[config.mk]
export PLATFORM = asap7
export DESIGN_NAME = mem_stage_dcache_flat
export DESIGN_NICKNAME = d
export VERILOG_FILES = /design/src/rtl/mem_stage_dcache_pkg.sv /design/src/rtl/mem_stage_dcache_if.sv /design/src/rtl/mem_stage_dcache_array.sv /design/src/rtl/mem_stage_dcache.sv /design/src/flat_wrapper.sv
export SDC_FILE = /design/constraint.sdc
export NUM_CORES = 2
export LEC_CHECK = 0
export ABC_AREA = 1
export ABC_CLOCK_PERIOD_IN_PS = 865
export BUFFER_PORTS_ARGS = -buffer_cell BUFx2_ASAP7_75t_R
export CAP_MARGIN = 20
export CORE_MARGIN = 1.5
export CORE_UTILIZATION = 55
export CORNER = BC
export DETAILED_ROUTE_END_ITERATION = 10
export PLACE_DENSITY = 0.73
export SYNTH_ARGS = -nofsm -noshare
export SYNTH_HDL_FRONTEND = slang
export SYNTH_SLANG_ARGS = --single-unit
export TNS_END_PERCENT = 20
[constraint.sdc]
# times in ps, capacitances in fF
create_clock -name clk -period 865 [get_ports clk]
set_clock_uncertainty 20 [all_clocks]
set_input_delay 216.25 -clock clk [delete_from_list [all_inputs] [get_ports clk]]
set_output_delay 216.25 -clock clk [all_outputs]
set_load 0.5 [all_outputs]
[src/rtl/mem_stage_dcache_pkg.sv]
// Shared types and address-field width helpers for the MEM-stage data cache.
package dcache_pkg;

    typedef enum logic [1:0] {
        IDLE   = 2'd0,
        REFILL = 2'd1,
        WRITE  = 2'd2
    } dcache_state_e;

    function automatic int offset_w(input int words);
        return $clog2(words);
    endfunction

    function automatic int index_w(input int lines);
        return $clog2(lines);
    endfunction

    // Byte-offset bits [1:0] are never part of the tag.
    function automatic int tag_w(input int lines, input int words);
        return 30 - offset_w(words) - index_w(lines);
    endfunction

endpackage

[src/rtl/mem_stage_dcache_if.sv]
// Word-wide main-memory port of the data cache.
interface mem_stage_dcache_if;
    // Handshake: the cache raises mem_req with mem_we/mem_addr/mem_wdata stable
    // and holds them until memory answers with mem_ack for exactly one cycle per
    // word; mem_rdata is valid only with mem_ack, and mem_ack without mem_req is ignored.
    logic        mem_req;
    logic        mem_we;
    logic [31:0] mem_addr;
    logic [31:0] mem_wdata;
    logic        mem_ack;
    logic [31:0] mem_rdata;

    modport master (
        output mem_req, mem_we, mem_addr, mem_wdata,
        input  mem_ack, mem_rdata
    );

    modport slave (
        input  mem_req, mem_we, mem_addr, mem_wdata,
        output mem_ack, mem_rdata
    );
endinterface

[src/rtl/mem_stage_dcache_array.sv]
// Direct-mapped tag/valid/data storage with combinational read and one word-write port.
module dcache_array #(
    parameter int INDEX_W  = 4,
    parameter int OFFSET_W = 2,
    parameter int TAG_W    = 24
) (
    input  logic                clk,
    input  logic                rst_n,
    input  logic [INDEX_W-1:0]  index,
    input  logic [OFFSET_W-1:0] rd_offset,
    input  logic                word_we,
    input  logic [OFFSET_W-1:0] wr_offset,
    input  logic [31:0]         wr_word,
    input  logic                fill_we,
    input  logic [TAG_W-1:0]    fill_tag,
    output logic [TAG_W-1:0]    rd_tag,
    output logic                rd_valid,
    output logic [31:0]         rd_word
);
    localparam int LINES = 1 << INDEX_W;
    localparam int WORDS = 1 << OFFSET_W;

    logic [31:0]      data_q [LINES][WORDS];
    logic [TAG_W-1:0] tag_q  [LINES];
    logic [LINES-1:0] valid_q;

    always_ff @(posedge clk) begin
        if (!rst_n) begin
            valid_q <= '0;
        end else if (fill_we) begin
            valid_q[index] <= 1'b1;
        end
    end

    always_ff @(posedge clk) begin
        if (word_we) begin
            data_q[index][wr_offset] <= wr_word;
        end
        if (fill_we) begin
            tag_q[index] <= fill_tag;
        end
    end

    assign rd_tag   = tag_q[index];
    assign rd_valid = valid_q[index];
    assign rd_word  = data_q[index][rd_offset];
endmodule

[src/rtl/mem_stage_dcache.sv]
// Write-through, no-write-allocate direct-mapped data cache for the MEM stage.
module mem_stage_dcache
    import dcache_pkg::*;
#(
    parameter int LINES = 16,
    parameter int WORDS = 4
) (
    input  logic                clk,
    input  logic                rst_n,
    input  logic                mem_read,
    input  logic                mem_write,
    input  logic [31:0]         addr,
    input  logic [31:0]         write_data,
    output logic                hit,
    output logic [31:0]         read_data,
    output dcache_state_e       state_dbg,
    mem_stage_dcache_if.master  mem
);
    localparam int OFFSET_W = offset_w(WORDS);
    localparam int INDEX_W  = index_w(LINES);
    localparam int TAG_W    = tag_w(LINES, WORDS);

    dcache_state_e       state_q, state_d;
    logic [OFFSET_W-1:0] cnt_q, cnt_d;

    logic [OFFSET_W-1:0] offset;
    logic [INDEX_W-1:0]  index;
    logic [TAG_W-1:0]    tag;
    logic                unused_byte_bits;

    assign offset           = addr[OFFSET_W+1:2];
    assign index            = addr[OFFSET_W+INDEX_W+1:OFFSET_W+2];
    assign tag              = addr[31:OFFSET_W+INDEX_W+2];
    assign unused_byte_bits = ^addr[1:0];

    logic [TAG_W-1:0]    rd_tag;
    logic                rd_valid;
    logic [31:0]         rd_word;
    logic                lookup_hit;
    logic                word_we;
    logic [OFFSET_W-1:0] wr_offset;
    logic [31:0]         wr_word;
    logic                fill_we;
    logic                req, we;
    logic [31:0]         maddr, wdata;

    dcache_array #(
        .INDEX_W (INDEX_W),
        .OFFSET_W(OFFSET_W),
        .TAG_W   (TAG_W)
    ) u_array (
        .clk      (clk),
        .rst_n    (rst_n),
        .index    (index),
        .rd_offset(offset),
        .word_we  (word_we),
        .wr_offset(wr_offset),
        .wr_word  (wr_word),
        .fill_we  (fill_we),
        .fill_tag (tag),
        .rd_tag   (rd_tag),
        .rd_valid (rd_valid),
        .rd_word  (rd_word)
    );

    assign lookup_hit = rd_valid && (rd_tag == tag);

    always_ff @(posedge clk) begin
        if (!rst_n) begin
            state_q <= IDLE;
            cnt_q   <= '0;
        end else begin
            state_q <= state_d;
            cnt_q   <= cnt_d;
        end
    end

    // Everything is gated by rst_n so reset also silences the outputs combinationally.
    always_comb begin
        state_d   = state_q;
        cnt_d     = cnt_q;
        hit       = 1'b0;
        read_data = '0;
        req       = 1'b0;
        we        = 1'b0;
        maddr     = '0;
        wdata     = '0;
        word_we   = 1'b0;
        wr_offset = offset;
        wr_word   = write_data;
        fill_we   = 1'b0;
        if (rst_n) begin
            case (state_q)
                IDLE: begin
                    if (mem_write) begin
                        state_d = WRITE;
                    end else if (mem_read) begin
                        if (lookup_hit) begin
                            hit       = 1'b1;
                            read_data = rd_word;
                        end else begin
                            state_d = REFILL;
                            cnt_d   = '0;
                        end
                    end else begin
                        hit = 1'b1;
                    end
                end
                REFILL: begin
                    req   = 1'b1;
                    maddr = {addr[31:OFFSET_W+2], cnt_q, 2'b00};
                    if (mem.mem_ack) begin
                        word_we   = 1'b1;
                        wr_offset = cnt_q;
                        wr_word   = mem.mem_rdata;
                        cnt_d     = cnt_q + 1'b1;
                        // Valid only on the last word so a partial line never hits.
                        if (cnt_q == OFFSET_W'(WORDS - 1)) begin
                            fill_we = 1'b1;
                            state_d = IDLE;
                        end
                    end
                end
                WRITE: begin
                    req   = 1'b1;
                    we    = 1'b1;
                    maddr = {addr[31:2], 2'b00};
                    wdata = write_data;
                    if (mem.mem_ack) begin
                        hit     = 1'b1;
                        word_we = lookup_hit;
                        state_d = IDLE;
                    end
                end
                default: state_d = IDLE;
            endcase
        end
    end

    assign mem.mem_req   = req;
    assign mem.mem_we    = we;
    assign mem.mem_addr  = maddr;
    assign mem.mem_wdata = wdata;
    assign state_dbg     = state_q;
endmodule

[src/flat_wrapper.sv]
// flat-port wrapper written by rule: the top's interface ports become plain ports
module mem_stage_dcache_flat import dcache_pkg::*;
#(
    parameter int LINES = 16,
    parameter int WORDS = 4
)
  (clk, rst_n, mem_read, mem_write, addr, write_data, hit, read_data, state_dbg, mem_mem_req, mem_mem_we, mem_mem_addr, mem_mem_wdata, mem_mem_ack, mem_mem_rdata);
  mem_stage_dcache_if mem_i ();
  input  logic clk;
  input  logic rst_n;
  input  logic mem_read;
  input  logic mem_write;
  input  logic [31:0] addr;
  input  logic [31:0] write_data;
  output logic hit;
  output logic [31:0] read_data;
  output dcache_state_e state_dbg;
  output wire logic [$bits(mem_i.mem_req)-1:0] mem_mem_req;
  output wire logic [$bits(mem_i.mem_we)-1:0] mem_mem_we;
  output wire logic [$bits(mem_i.mem_addr)-1:0] mem_mem_addr;
  output wire logic [$bits(mem_i.mem_wdata)-1:0] mem_mem_wdata;
  input wire logic [$bits(mem_i.mem_ack)-1:0] mem_mem_ack;
  input wire logic [$bits(mem_i.mem_rdata)-1:0] mem_mem_rdata;
  assign mem_mem_req = mem_i.mem_req;
  assign mem_mem_we = mem_i.mem_we;
  assign mem_mem_addr = mem_i.mem_addr;
  assign mem_mem_wdata = mem_i.mem_wdata;
  assign mem_i.mem_ack = mem_mem_ack;
  assign mem_i.mem_rdata = mem_mem_rdata;
  mem_stage_dcache #(.LINES(LINES), .WORDS(WORDS)) u_core (.clk(clk), .rst_n(rst_n), .mem_read(mem_read), .mem_write(mem_write), .addr(addr), .write_data(write_data), .hit(hit), .read_data(read_data), .state_dbg(state_dbg), .mem(mem_i));
endmodule
[asap7_excerpts/config.mk]
# Excerpt of asap7/config.mk
# A value set with ?= is a default, which the design's own settings replace.
export DONT_USE_CELLS          = *x1p*_ASAP7* *xp*_ASAP7*
export DONT_USE_CELLS          += SDF* ICG*
export IO_PLACER_H             ?= M4
export IO_PLACER_V             ?= M5
export PLACE_DENSITY ?= 0.60
export MIN_ROUTING_LAYER       ?= M2
export MIN_CLK_ROUTING_LAYER   ?= M4
export MAX_ROUTING_LAYER       ?= M7
[asap7_excerpts/tech.lef]
# Excerpt of asap7/lef/asap7_tech_1x_201209.lef
LAYER M2
  TYPE ROUTING ;
  DIRECTION HORIZONTAL ;
  WIDTH 0.018 ;
  PITCH 0.045 0.036 ;
END M2
LAYER M3
  TYPE ROUTING ;
  DIRECTION VERTICAL ;
  PITCH 0.036 ;
  WIDTH 0.018 ;
END M3
LAYER M4
  TYPE ROUTING ;
  DIRECTION HORIZONTAL ;
  PITCH 0.048 ;
  WIDTH 0.024 ;
END M4
LAYER M5
  TYPE ROUTING ;
  DIRECTION VERTICAL ;
  PITCH 0.048 ;
  WIDTH 0.024 ;
END M5
LAYER M6
  TYPE ROUTING ;
  DIRECTION HORIZONTAL ;
  PITCH 0.064 ;
  WIDTH 0.032 ;
END M6
LAYER M7
  TYPE ROUTING ;
  DIRECTION VERTICAL ;
  PITCH 0.064 ;
  WIDTH 0.032 ;
  TYPE ROUTING ;
  DIRECTION VERTICAL ;
END M7
# Excerpt of asap7/lef/asap7sc7p5t_28_R_1x_220121a.lef
SITE asap7sc7p5t
  CLASS CORE ;
  SIZE 0.054 BY 0.270 ;
END asap7sc7p5t
[asap7_excerpts/setRC.tcl]
# Excerpt of asap7/setRC.tcl
# Resistance in kohm and capacitance in fF, per um of wire. Final timing uses extracted values instead.
set_layer_rc -layer M2 -resistance 4.62311E-02 -capacitance 1.84542E-01
set_layer_rc -layer M3 -resistance 3.63251E-02 -capacitance 1.53955E-01
set_layer_rc -layer M4 -resistance 2.03083E-02 -capacitance 1.89434E-01
set_layer_rc -layer M5 -resistance 1.93005E-02 -capacitance 1.71593E-01
set_layer_rc -layer M6 -resistance 1.18619E-02 -capacitance 1.76146E-01
set_layer_rc -layer M7 -resistance 1.25311E-02 -capacitance 1.47030E-01
set_wire_rc -signal -resistance 3.23151E-02 -capacitance 1.73323E-01
set_wire_rc -clock -resistance 5.13971E-02 -capacitance 1.44549E-01
[asap7_excerpts/cells.lib]
/* An excerpt, not the whole library; the values are those that the flow read. Cells: for some kinds
   of gate, the type with the most total area after synthesis. It also covers part of the worst
   setup path after layout. Delay tables are given for some arcs of that path, cut to the rows and
   columns near its slews and loads. Of an arc's conditions, only those that set its delay on the
   path are kept. Units and nominal conditions, the same in each file, are given once. Other cells,
   attributes and tables are omitted. */
/* asap7/lib/NLDM/asap7sc7p5t_AO_RVT_FF_nldm_211120.lib.gz */
library (asap7sc7p5t_AO_RVT_FF_nldm_211120) {
  delay_model : table_lookup;
  capacitive_load_unit (1,ff);
  leakage_power_unit : "1pW";
  time_unit : "1ps";
  voltage_unit : "1V";
  nom_temperature : 0;
  nom_voltage : 0.77;
  operating_conditions (PVT_0P77V_0C) {
    process : 1;
    temperature : 0;
    voltage : 0.77;
  }
  lu_table_template (delay_template_7x7_x1) {
    variable_1 : input_net_transition;
    variable_2 : total_output_net_capacitance;
  }
  cell (AOI22x1_ASAP7_75t_R) {
    area : 0.1458;
    pin (Y) {
      direction : output;
      function : "(!A1 * !B1) + (!A1 * !B2) + (!A2 * !B1) + (!A2 * !B2)";
      max_capacitance : 46.08;
      timing () {
        related_pin : "B1";
        timing_sense : negative_unate;
        timing_type : combinational;
        when : "(!A1 * A2 * B2)";
        cell_rise (delay_template_7x7_x1) {
          index_1 ("5, 10, 20");
          index_2 ("1.44, 2.88");
          values ( \
            "11.2018, 14.8912", \
            "12.4419, 16.1565", \
            "14.7445, 18.5666" \
          );
        }
      }
    }
    pin (A1) {
      direction : input;
      capacitance : 1.19891;
      rise_capacitance : 1.19891;
      fall_capacitance : 1.18192;
    }
    pin (A2) {
      direction : input;
      capacitance : 1.33496;
      rise_capacitance : 1.33496;
      fall_capacitance : 1.33453;
    }
    pin (B1) {
      direction : input;
      capacitance : 1.10319;
      rise_capacitance : 1.10246;
      fall_capacitance : 1.10319;
    }
    pin (B2) {
      direction : input;
      capacitance : 1.24856;
      rise_capacitance : 1.23395;
      fall_capacitance : 1.24856;
    }
  }
}
/* asap7/lib/NLDM/asap7sc7p5t_INVBUF_RVT_FF_nldm_220122.lib.gz */
library (asap7sc7p5t_INVBUF_RVT_FF_nldm_211120) {
  lu_table_template (delay_template_7x7_x1) {
    variable_1 : input_net_transition;
    variable_2 : total_output_net_capacitance;
  }
  cell (BUFx2_ASAP7_75t_R) {
    area : 0.0729;
    pin (Y) {
      direction : output;
      function : "A";
      max_capacitance : 92.16;
      timing () {
        related_pin : "A";
        timing_sense : positive_unate;
        timing_type : combinational;
        cell_fall (delay_template_7x7_x1) {
          index_1 ("20, 40");
          index_2 ("1.44, 2.88");
          values ( \
            "18.1586, 20.3794", \
            "22.9131, 25.2633" \
          );
        }
      }
    }
    pin (A) {
      direction : input;
      capacitance : 0.577042;
      rise_capacitance : 0.577042;
      fall_capacitance : 0.576706;
    }
  }
}
/* asap7/lib/NLDM/asap7sc7p5t_OA_RVT_FF_nldm_211120.lib.gz */
library (asap7sc7p5t_OA_RVT_FF_nldm_211120) {
  lu_table_template (delay_template_7x7_x1) {
    variable_1 : input_net_transition;
    variable_2 : total_output_net_capacitance;
  }
  cell (OA21x2_ASAP7_75t_R) {
    area : 0.10206;
    pin (Y) {
      direction : output;
      function : "(A1 * B) + (A2 * B)";
      max_capacitance : 92.16;
      timing () {
        related_pin : "A2";
        timing_sense : positive_unate;
        timing_type : combinational;
        cell_fall (delay_template_7x7_x1) {
          index_1 ("5, 10, 20");
          index_2 ("5.76, 11.52");
          values ( \
            "23.4994, 30.7403", \
            "24.8418, 32.0861", \
            "27.8441, 35.063" \
          );
        }
      }
    }
    pin (A1) {
      direction : input;
      capacitance : 0.618357;
      rise_capacitance : 0.61012;
      fall_capacitance : 0.618357;
    }
    pin (A2) {
      direction : input;
      capacitance : 0.64849;
      rise_capacitance : 0.64849;
      fall_capacitance : 0.648421;
    }
    pin (B) {
      direction : input;
      capacitance : 0.636321;
      rise_capacitance : 0.636321;
      fall_capacitance : 0.629252;
    }
  }
  cell (OAI21x1_ASAP7_75t_R) {
    area : 0.11664;
    leakage_power () {
      value : 91.5746;
    }
    pin (Y) {
      direction : output;
      function : "(!A1 * !A2) + (!B)";
      max_capacitance : 46.08;
    }
    pin (A1) {
      direction : input;
      capacitance : 1.23921;
      rise_capacitance : 1.23921;
      fall_capacitance : 1.22492;
    }
    pin (A2) {
      direction : input;
      capacitance : 1.07892;
      rise_capacitance : 1.07761;
      fall_capacitance : 1.07892;
    }
    pin (B) {
      direction : input;
      capacitance : 1.37889;
      rise_capacitance : 1.37827;
      fall_capacitance : 1.37889;
    }
  }
}
/* asap7/lib/NLDM/asap7sc7p5t_SIMPLE_RVT_FF_nldm_211120.lib.gz */
library (asap7sc7p5t_SIMPLE_RVT_FF_nldm_250407) {
  lu_table_template (delay_template_7x7) {
    variable_1 : input_net_transition;
    variable_2 : total_output_net_capacitance;
  }
  cell (AND3x1_ASAP7_75t_R) {
    area : 0.08748;
    pin (Y) {
      direction : output;
      function : "(A * B * C)";
      max_capacitance : 46.08;
      timing () {
        related_pin : "A";
        timing_sense : positive_unate;
        timing_type : combinational;
        cell_rise (delay_template_7x7) {
          index_1 ("40, 80");
          index_2 ("0.72, 1.44");
          values ( \
            "23.2598, 25.891", \
            "28.0943, 30.7526" \
          );
        }
      }
    }
    pin (A) {
      direction : input;
      capacitance : 0.653322;
      rise_capacitance : 0.652422;
      fall_capacitance : 0.653322;
    }
    pin (B) {
      direction : input;
      capacitance : 0.612447;
      rise_capacitance : 0.612447;
      fall_capacitance : 0.601276;
    }
    pin (C) {
      direction : input;
      capacitance : 0.645417;
      rise_capacitance : 0.645417;
      fall_capacitance : 0.633478;
    }
  }
  cell (NAND3x1_ASAP7_75t_R) {
    area : 0.16038;
    cell_leakage_power : 109.163;
    leakage_power () {
      value : 109.163;
    }
    pin (Y) {
      direction : output;
      function : "(!A) + (!B) + (!C)";
      max_capacitance : 46.08;
    }
    pin (A) {
      direction : input;
      capacitance : 1.42068;
      rise_capacitance : 1.41627;
      fall_capacitance : 1.42068;
    }
    pin (B) {
      direction : input;
      capacitance : 1.38196;
      rise_capacitance : 1.38196;
      fall_capacitance : 1.33708;
    }
    pin (C) {
      direction : input;
      capacitance : 1.33341;
      rise_capacitance : 1.33341;
      fall_capacitance : 1.28371;
    }
  }
  cell (NOR2x2_ASAP7_75t_R) {
    area : 0.1458;
    pin (Y) {
      direction : output;
      function : "(!A * !B)";
      max_capacitance : 92.16;
      timing () {
        related_pin : "B";
        timing_sense : negative_unate;
        timing_type : combinational;
        cell_fall (delay_template_7x7) {
          index_1 ("10, 20, 40, 80");
          index_2 ("5.76, 11.52, 23.04");
          values ( \
            "12.7118, 19.545, 33.0224", \
            "15.7468, 22.679, 36.2024", \
            "20.1329, 28.7236, 42.6161", \
            "26.023, 37.358, 54.6758" \
          );
        }
      }
    }
    pin (A) {
      direction : input;
      capacitance : 2.10831;
      rise_capacitance : 2.03878;
      fall_capacitance : 2.10831;
    }
    pin (B) {
      direction : input;
      capacitance : 2.22658;
      rise_capacitance : 2.22658;
      fall_capacitance : 2.22236;
    }
  }
}
/* asap7/lib/NLDM/asap7sc7p5t_SEQ_RVT_FF_nldm_220123.lib */
library (asap7sc7p5t_SEQ_RVT_FF_nldm_220123) {
  cell (DFFHQNx1_ASAP7_75t_R) {
    area : 0.2916;
    leakage_power () {
      value : 150.698;
    }
    pin (QN) {
      direction : output;
      function : "IQN";
      max_capacitance : 46.08;
    }
    pin (CLK) {
      direction : input;
      capacitance : 0.52201;
      rise_capacitance : 0.517449;
      fall_capacitance : 0.52201;
    }
    pin (D) {
      direction : input;
      capacitance : 0.62135;
      rise_capacitance : 0.62135;
      fall_capacitance : 0.619256;
    }
    ff (IQN,IQNN) {
      clocked_on : "CLK";
      next_state : "!D";
    }
  }
}
* Word-level counts from Yosys, hierarchy flattened
Memory sizes are Yosys's and may differ from the RTL's. Cells that the tools add are included.
Operators by class: eq/ne operators 12, multiplexer cells 57, reductions and logical operators 8, order comparisons 5, divide/modulo/power cells 0, multiply operators 0, add/sub/neg operators 1, bitwise operators 3, shift operators 0
Operator list (number):
- 32-bit 2-to-1 mux | 14
- 128-bit 2-to-1 mux | 1
- 32-bit binary-select mux with 2-bit select | 1
- 32-bit demux with 2-bit select | 1
- 32-bit case mux with 2 select lines | 1
- 2-bit 2-to-1 mux | 13
- 24-bit equality test | 1
- 1-bit 2-to-1 mux | 20
- 16-bit OR | 1
- 2-bit inequality test, second input constant | 5
- 5-bit AND reduction | 2
- 3-bit >= comparator, second input constant | 2
- 3-bit inequality test, second input constant | 2
- 2-bit NOT with 3-bit output | 2
- 2-bit case mux with 3 select lines | 1
- 4-bit by 5-bit < comparator with 1-bit output, second input constant | 1
- 1-bit binary-select mux with 4-bit select | 1
- 1-bit demux with 4-bit select | 1
- 2-bit equality test, second input constant | 2
- 4-bit by 1-bit >= comparator with 1-bit output, second input constant | 1
- 1-bit case mux with 2 select lines | 2
- 2-bit case mux with 2 select lines | 1
- 1-bit logical AND | 3
- 3-bit by 1-bit < comparator with 1-bit output, second input constant | 1
- other kinds (6) | 6
Word-level totals: memory bits (read-only) 0, output and inout bits 101, memories 2, bits in latches 0, bits in registers 20, memory bits (writable) 2432
Memory list:
- u_core.u_array.data_q | depth 16, width 128, read ports 1, clocked after memory_dff 0, wr ports 1, RTL line mem_stage_dcache_array.sv:23 | logic [31:0] data_q [LINES][WORDS];
- u_core.u_array.tag_q | depth 16, width 24, read ports 1, clocked after memory_dff 0, wr ports 1, RTL line mem_stage_dcache_array.sv:24 | logic [TAG_W-1:0] tag_q [LINES];

* Depth between registers and ports, before layout
depth after elaboration 9, depth in mapped cells 21

* Hierarchy
Synthesis repeated with hierarchy kept, for this count alone.
Second synthesis, totals: cell total of the unflattened synthesis 13558, area total of the unflattened synthesis 1773.409 sq um
Modules (own cells, without submodules):
- dcache_array | cells an instance 13137, instances 1, sequential area each 713.837 sq um, area an instance 1730.777 sq um
- mem_stage_dcache | cells an instance 421, instances 1, sequential area each 1.166 sq um, area an instance 42.632 sq um

* Worst setup path after synthesis
No wires, ideal clock.
kind input to output, start in addr[6], end out read_data[10], buffers on the path 3, data required time 628.8 ps, path slack 155.1 ps, stages on the path 18, arrival 473.6 ps, cell sequence BUFx3 -> INVx4 -> NAND2x2 -> INVx2 -> BUFx3 -> OAI21x1 -> NAND2x1 -> NOR3x1 -> NOR2x1 -> NAND2x1 -> NOR2x1 -> NAND2x1 -> NOR2x2 -> INVx1 -> OR3x1 -> NOR2x1 -> BUFx2 -> OA21x2
Between the ends: cells in the longest elaborated chain, start to end 9
Ends and longest elaborated chain:
- start: declaration | RTL line flat_wrapper.sv:13 | input logic [31:0] addr;
- memory 16 x 128 bit
- 32-bit binary-select mux with 2-bit select | RTL line mem_stage_dcache_array.sv:46 | assign rd_word = data_q[index][rd_offset];
- 32-bit 2-to-1 mux (implied by the code) (2 in a row) | RTL line mem_stage_dcache_array.sv:46
- 32-bit 2-to-1 mux * | RTL line mem_stage_dcache.sv:98 | if (lookup_hit) begin
- 32-bit 2-to-1 mux * | RTL line mem_stage_dcache.sv:97 | end else if (mem_read) begin
- 32-bit 2-to-1 mux * | RTL line mem_stage_dcache.sv:95 | if (mem_write) begin
- 32-bit 2-to-1 mux * | RTL line mem_stage_dcache.sv:93 | case (state_q)
- 32-bit 2-to-1 mux * | RTL line mem_stage_dcache.sv:92 | if (rst_n) begin
- end: declaration | RTL line flat_wrapper.sv:16 | output logic [31:0] read_data;
Mark *: on every way between the ends. The rest lies on a longest branch, timed or not. The select of a mux whose other input is x is not followed.

* Final worst setup path
start in addr[4], end out read_data[0]
Same word-level chain as after synthesis.

* Use of the excerpt's cells after synthesis
Cells by type:
- DFFHQNx1 | number 2452, total area 715.003 sq um
- NAND3x1 | number 2071, total area 332.147 sq um
- OAI21x1 | number 2321, total area 270.721 sq um
- BUFx2 | number 995, total area 72.536 sq um
- OA21x2 | number 299, total area 30.516 sq um
- AND3x1 | number 247, total area 21.608 sq um
- AOI22x1 | number 32, total area 4.666 sq um
- NOR2x2 | number 1, total area 0.146 sq um
- other types (34) | number 7841, total area 699.111 sq um
- all cells | number 16259, total area 2146.453 sq um

* Slew, load and delay along the final worst setup path
With extracted wires. A load is pins plus wire; the timer also models wire resistance, so a delay can differ from the table's value at that load.
Start of the path: kind input to output, input arrival 216.2 ps
Arcs:
- BUFx6f | timing arc A->Y, edge in and out fall->fall, input wire delay 0.1 ps, input slew 0.4 ps, fanout 6, load 15.05 fF, arc delay 11.8 ps
- CKINVDCx8 | timing arc A->Y, edge in and out fall->rise, input wire delay 10.0 ps, input slew 35.2 ps, fanout 23, load 35.21 fF, arc delay 19.2 ps
- BUFx6f | timing arc A->Y, edge in and out rise->rise, input wire delay 9.4 ps, input slew 50.3 ps, fanout 18, load 24.15 fF, arc delay 29.8 ps
- NOR2x2 | timing arc B->Y, edge in and out rise->fall, input wire delay 2.2 ps, input slew 30.7 ps, fanout 7, load 10.86 fF, arc delay 24.0 ps
- BUFx6f | timing arc A->Y, edge in and out fall->fall, input wire delay 2.6 ps, input slew 39.6 ps, fanout 128, load 104.16 fF, arc delay 26.9 ps
- AO22x1 | timing arc B1->Y, edge in and out fall->fall, input wire delay 83.9 ps, input slew 265.3 ps, fanout 1, load 0.91 fF, arc delay 56.4 ps
- AO221x1 | timing arc C->Y, edge in and out fall->fall, input wire delay 0.1 ps, input slew 14.2 ps, fanout 1, load 1.23 fF, arc delay 24.8 ps
- AOI22x1 | timing arc B1->Y, edge in and out fall->rise, input wire delay 0.1 ps, input slew 14.8 ps, fanout 1, load 1.45 fF, arc delay 13.5 ps
- AND3x1 | timing arc A->Y, edge in and out rise->rise, input wire delay 0.2 ps, input slew 46.6 ps, fanout 1, load 1.16 fF, arc delay 25.7 ps
- AOI21x1 | timing arc A2->Y, edge in and out rise->fall, input wire delay 0.1 ps, input slew 12.3 ps, fanout 1, load 0.67 fF, arc delay 7.1 ps
- OA21x2 | timing arc B->Y, edge in and out fall->fall, input wire delay 0.0 ps, input slew 17.7 ps, fanout 1, load 2.39 fF, arc delay 17.7 ps
- OA21x2 | timing arc A2->Y, edge in and out fall->fall, input wire delay 0.7 ps, input slew 12.3 ps, fanout 1, load 5.81 fF, arc delay 24.2 ps
- BUFx2 | timing arc A->Y, edge in and out fall->fall, input wire delay 3.1 ps, input slew 22.7 ps, fanout 1, load 0.77 fF, arc delay 17.8 ps
End of the path: arrival 627.7 ps, data required time 628.8 ps, path slack 1.0 ps

==> flow_summary.json <==
{
  "status": "completed",
  "critical_path.cell_chain": "BUFx6f -> CKINVDCx8 -> BUFx6f -> NOR2x2 -> BUFx6f -> AO22x1 -> AO221x1 -> AOI22x1 -> AND3x1 -> AOI21x1 -> OA21x2 -> OA21x2 -> BUFx2",
  "report.final.setup_viol": 0,
  "utilization_pct": 55.41,
  "grt-ovfl-total": 0,
  "final_hold_viol_count": 0,
  "die_height_um": 65.47,
  "place_congestion": 0.5888,
  "global_route_wire_length_before_repair_mm": 78.53,
  "cts-buffers-inserted": 136,
  "timing.critical_path.fanout_max": 128,
  "initial_core_util_pct": 55.37,
  "post-route-min-period_ps": 864.0,
  "hpwlAfterDp_mm": 32.97,
  "pwr_density_cell_nw_per_um2": 4703,
  "critPathTopFamily": "compound AO/OA/AOI/OAI gates",
  "holdCritStartpoint": "u_core.u_array.valid_q[7]",
  "report.final.slew_viol_count": 0,
  "cts_tree": "done",
  "fin_worst_hold_slack_ps": 18.38,
  "drtPass1Iterations": 6,
  "clk-insertion-delay-late_ps": 106,
  "yosys_warnings": 1,
  "flow.area_growth_from_synthesis_pct": 0.06881,
  "highest_clock_rate_mhz": 1157,
  "max_stage_delay_ps": 56,
  "grt_max_degree": 202,
  "crit_path_frequent_cell": "BUFx6f_ASAP7_75t_R",
  "cts-root-to-sink-buffers": 4,
  "timing.hold.worst.class": "reg -> reg",
  "tns_ps": 0,
  "final.setup.worst_slack_ps": 1.013,
  "worst_setup_hold_path_clk_slew_ps": 13,
  "avgSynthCellArea_um2": 0.1320,
  "path_class": "in -> out",
  "grtUsageTotal_pct": 14.87,
  "power.static_leakage_nw": 1390,
  "yosys_register_bits": 2452,
  "fin_nets": 15648,
  "r2r_setup_slack_ps": 355,
  "critical_path.reg2reg.startpoint": "u_core.state_dbg[1]",
  "cts.htree.levels": 4,
  "fp-row-count": 230,
  "critical_path.n_buffers_inverters": 5,
  "critical-path-slowest-cell": "AO22x1_ASAP7_75t_R",
  "postRouteAntennaNets": 0,
  "io-pin-count": 202,
  "min_path_cells": 1,
  "drt_first_iter_violations": 2927,
  "cts_root_buffer": "BUFx16f_ASAP7_75t_R",
  "place_worst_setup_slack_ps": 10.58,
  "tritoncts_num_sinks": 2452,
  "syn-instance-count": 16259,
  "core_area_um2": 3877,
  "total_routed_wirelength_mm": 54.96,
  "required_time_at_the_worst_slack_endpoint_ps": 629,
  "ys_types": 42,
  "worst_pin_slew_ps": 314.4,
  "number_of_global_route_vias_before_repair": 124332,
  "crit-reg2reg-capture": "u_core.u_array.data_q[1][61]",
  "post_synth_instance_area_um2": 2146,
  "viasPerCell": 8.847,
  "worst_slew_margin_rel_pct": 1.756,
  "detail_route.drc_violations": 0,
  "worst_setup_start_kind": "input port",
  "fp.dieArea_um2": 4286,
  "numPortBuffers": 197,
  "yosysSeqAreaShare_pct": 33.31,
  "max_cap_viol_count": 0,
  "grt_setup_unrepaired": "true",
  "die_width_um": 65.47,
  "worst_hold_path.endpoint": "u_core.u_array.valid_q[7]",
  "dr_total_vias": 144510,
  "num_antenna_cells": 0,
  "layout_worst_path_cycle_share_pct": 99.88,
  "worstPathArrival_ps": 628,
  "ir_drop_mv": 3.234,
  "placedCellCount": 16088,
  "finish.cell_count_without_fillers": 16335,
  "ratio_of_cells_with_drive_above_1_in_the_final_layout_pct": 9.717,
  "cts.hold.buffers_added": 0,
  "category_of_the_worst_setup_path_capture_point": "primary output",
  "depth_of_the_most_critical_reg_to_reg_path": 9,
  "wire_per_inst_um": 3.365
}
==> placed cells by master (no fill, tap or decap), drive strengths merged, types with 6 or more instances in the layout <==
cell type  Yosys  layout
XOR2           9       9
OA211         23      23
DFFHQN      2452    2452
OAI21       2321    2321
AOI21        201     201
INV         2318    2341
OR4           17      17
OA21         299     299
AO22         810     810
BUF         1683    1037
AO21         461     461
NAND2       2273    2273
NAND3       2072    2072
AOI22         32      32
AND2          15      15
AOI211        14      14
AND3         247     247
AOI221        12      12
NOR2         675     675
AO221        269     269
NOR3          12      12
OR2           15      15
CKINVDC        0       6
OR5           21      21
==> what timing repair did <==
item	CTS	global route
endpoints found under the setup margin	0	19
gates resized for setup	0	15
setup buffers	0	10
==> report_power, final <==
| part | internal [mW] | switching, mW |
|---|---|---|
| clock | 2.44 | 1.64 |
| combinational | 0.366 | 1.04 |
| sequential | 4.57 | 0.0473 |
| total | 7.38 | 2.73 |
==> synthesized netlist by cell type <==
cell                     n  area share, %
NAND2x2_ASAP7_75t_R      5          0.034
AOI21x1_ASAP7_75t_R    201            1.1
AO32x1_ASAP7_75t_R       2          0.011
OR4x1_ASAP7_75t_R       17          0.081
NOR2x2_ASAP7_75t_R       1         0.0068
BUFx12f_ASAP7_75t_R    221            2.7
INVx1_ASAP7_75t_R     2309            4.7
NOR3x1_ASAP7_75t_R      11          0.082
XOR2x2_ASAP7_75t_R       8          0.060
BUFx2_ASAP7_75t_R      995            3.4
AOI221x1_ASAP7_75t_R    12           0.11
AND3x1_ASAP7_75t_R     247            1.0
TIELOx1_ASAP7_75t_R      1         0.0020
NAND2x1_ASAP7_75t_R   2268            9.2
BUFx5_ASAP7_75t_R        9          0.049
BUFx3_ASAP7_75t_R      224           0.91
OAI22x1_ASAP7_75t_R      1         0.0068
AO21x1_ASAP7_75t_R     461            1.9
BUFx4f_ASAP7_75t_R      50           0.27
OR2x2_ASAP7_75t_R       15          0.061
INVx2_ASAP7_75t_R        5          0.014
NOR3x2_ASAP7_75t_R       1          0.014
AOI211x1_ASAP7_75t_R    14           0.11
AOI22x1_ASAP7_75t_R     32           0.22
AO221x1_ASAP7_75t_R    269            1.8
NAND3x1_ASAP7_75t_R   2071             15
OA21x2_ASAP7_75t_R     299            1.4
AO22x1_ASAP7_75t_R     810            5.0
OR5x1_ASAP7_75t_R       21           0.11
NAND3x2_ASAP7_75t_R      1          0.014
INVx3_ASAP7_75t_R        3          0.010
INVx4_ASAP7_75t_R        1         0.0041
DFFHQNx1_ASAP7_75t_R  2452             33
BUFx4_ASAP7_75t_R        4          0.019
BUFx6f_ASAP7_75t_R     180            1.2
NOR2x1_ASAP7_75t_R     674            2.7
OR3x1_ASAP7_75t_R        1         0.0041
AND2x2_ASAP7_75t_R      15          0.061
OA211x2_ASAP7_75t_R     23           0.12
OAI21x1_ASAP7_75t_R   2321             13
AND4x1_ASAP7_75t_R       3          0.014
XOR2x1_ASAP7_75t_R       1         0.0082
==> state kept, by name, indices dropped and copies added (netlist names) <==
name and cells:
u_core.cnt_q 2, u_core.u_array.valid_q 16, u_core.u_array.data_q 2048, u_core.u_array.tag_q 384, u_core.state_dbg 2
==> stage by stage <==
stage	total power, mW	area (um2)
after floorplan	6.024	2147
after global placement	6.153	2068
after detailed placement	6.162	2071
after CTS	10.08	2146
after global routing	10.25	2148
final	10.10	2148
==> cells by family (layout without fill, tap and decap cells) <==
group	after synthesis	count (layout)	synth area share (%)
AND/OR/NAND/NOR	5351	5351	28.96
AO/OA/AOI/OAI	4445	4445	24.37
buffers and inverters	4001	3384	13.29
flip-flops	2452	2452	33.31
XOR/XNOR	9	9	0.06793
other	1	2	0.002038
==> worst max-delay path by stage <==
stage	slack [ps]	to	cells past startpoint	startpoint
6_report	1	read_data[0]	13	addr[4]
5_1_grt	-4	read_data[0]	20	addr[4]
4_1_cts	9	read_data[0]	19	addr[5]
3_5_place_dp	11	read_data[0]	19	addr[5]
3_3_place_gp	15	read_data[0]	19	addr[5]
2_1_floorplan	155	read_data[10]	18	addr[6]
==> layer usage <==
layer  track usage [%]  up-vias  routed length [um]
M7                   0        -                   0
M6                   0        0                   0
M5               1.643        0                 936
M4               4.307      655                8648
M3               30.39    10926               26630
M2               35.85    81164               18750
M1                   -    51765                   -
==> layout make-up <==
class / count / area [um2]
tie cells: 2 / 0.08748
multi-input cells: 9805 / 1148
well taps: 692 / 20.18
clock inverters: 29 / 3.820
fillers: 19446 / 1729
clock buffers: 205 / 70.51
repair buffers: 832 / 87.79
flip-flops and latches: 2452 / 715.0
inverters: 2318 / 102.6
No activity file was read; power rests on OpenSTA's default activity.
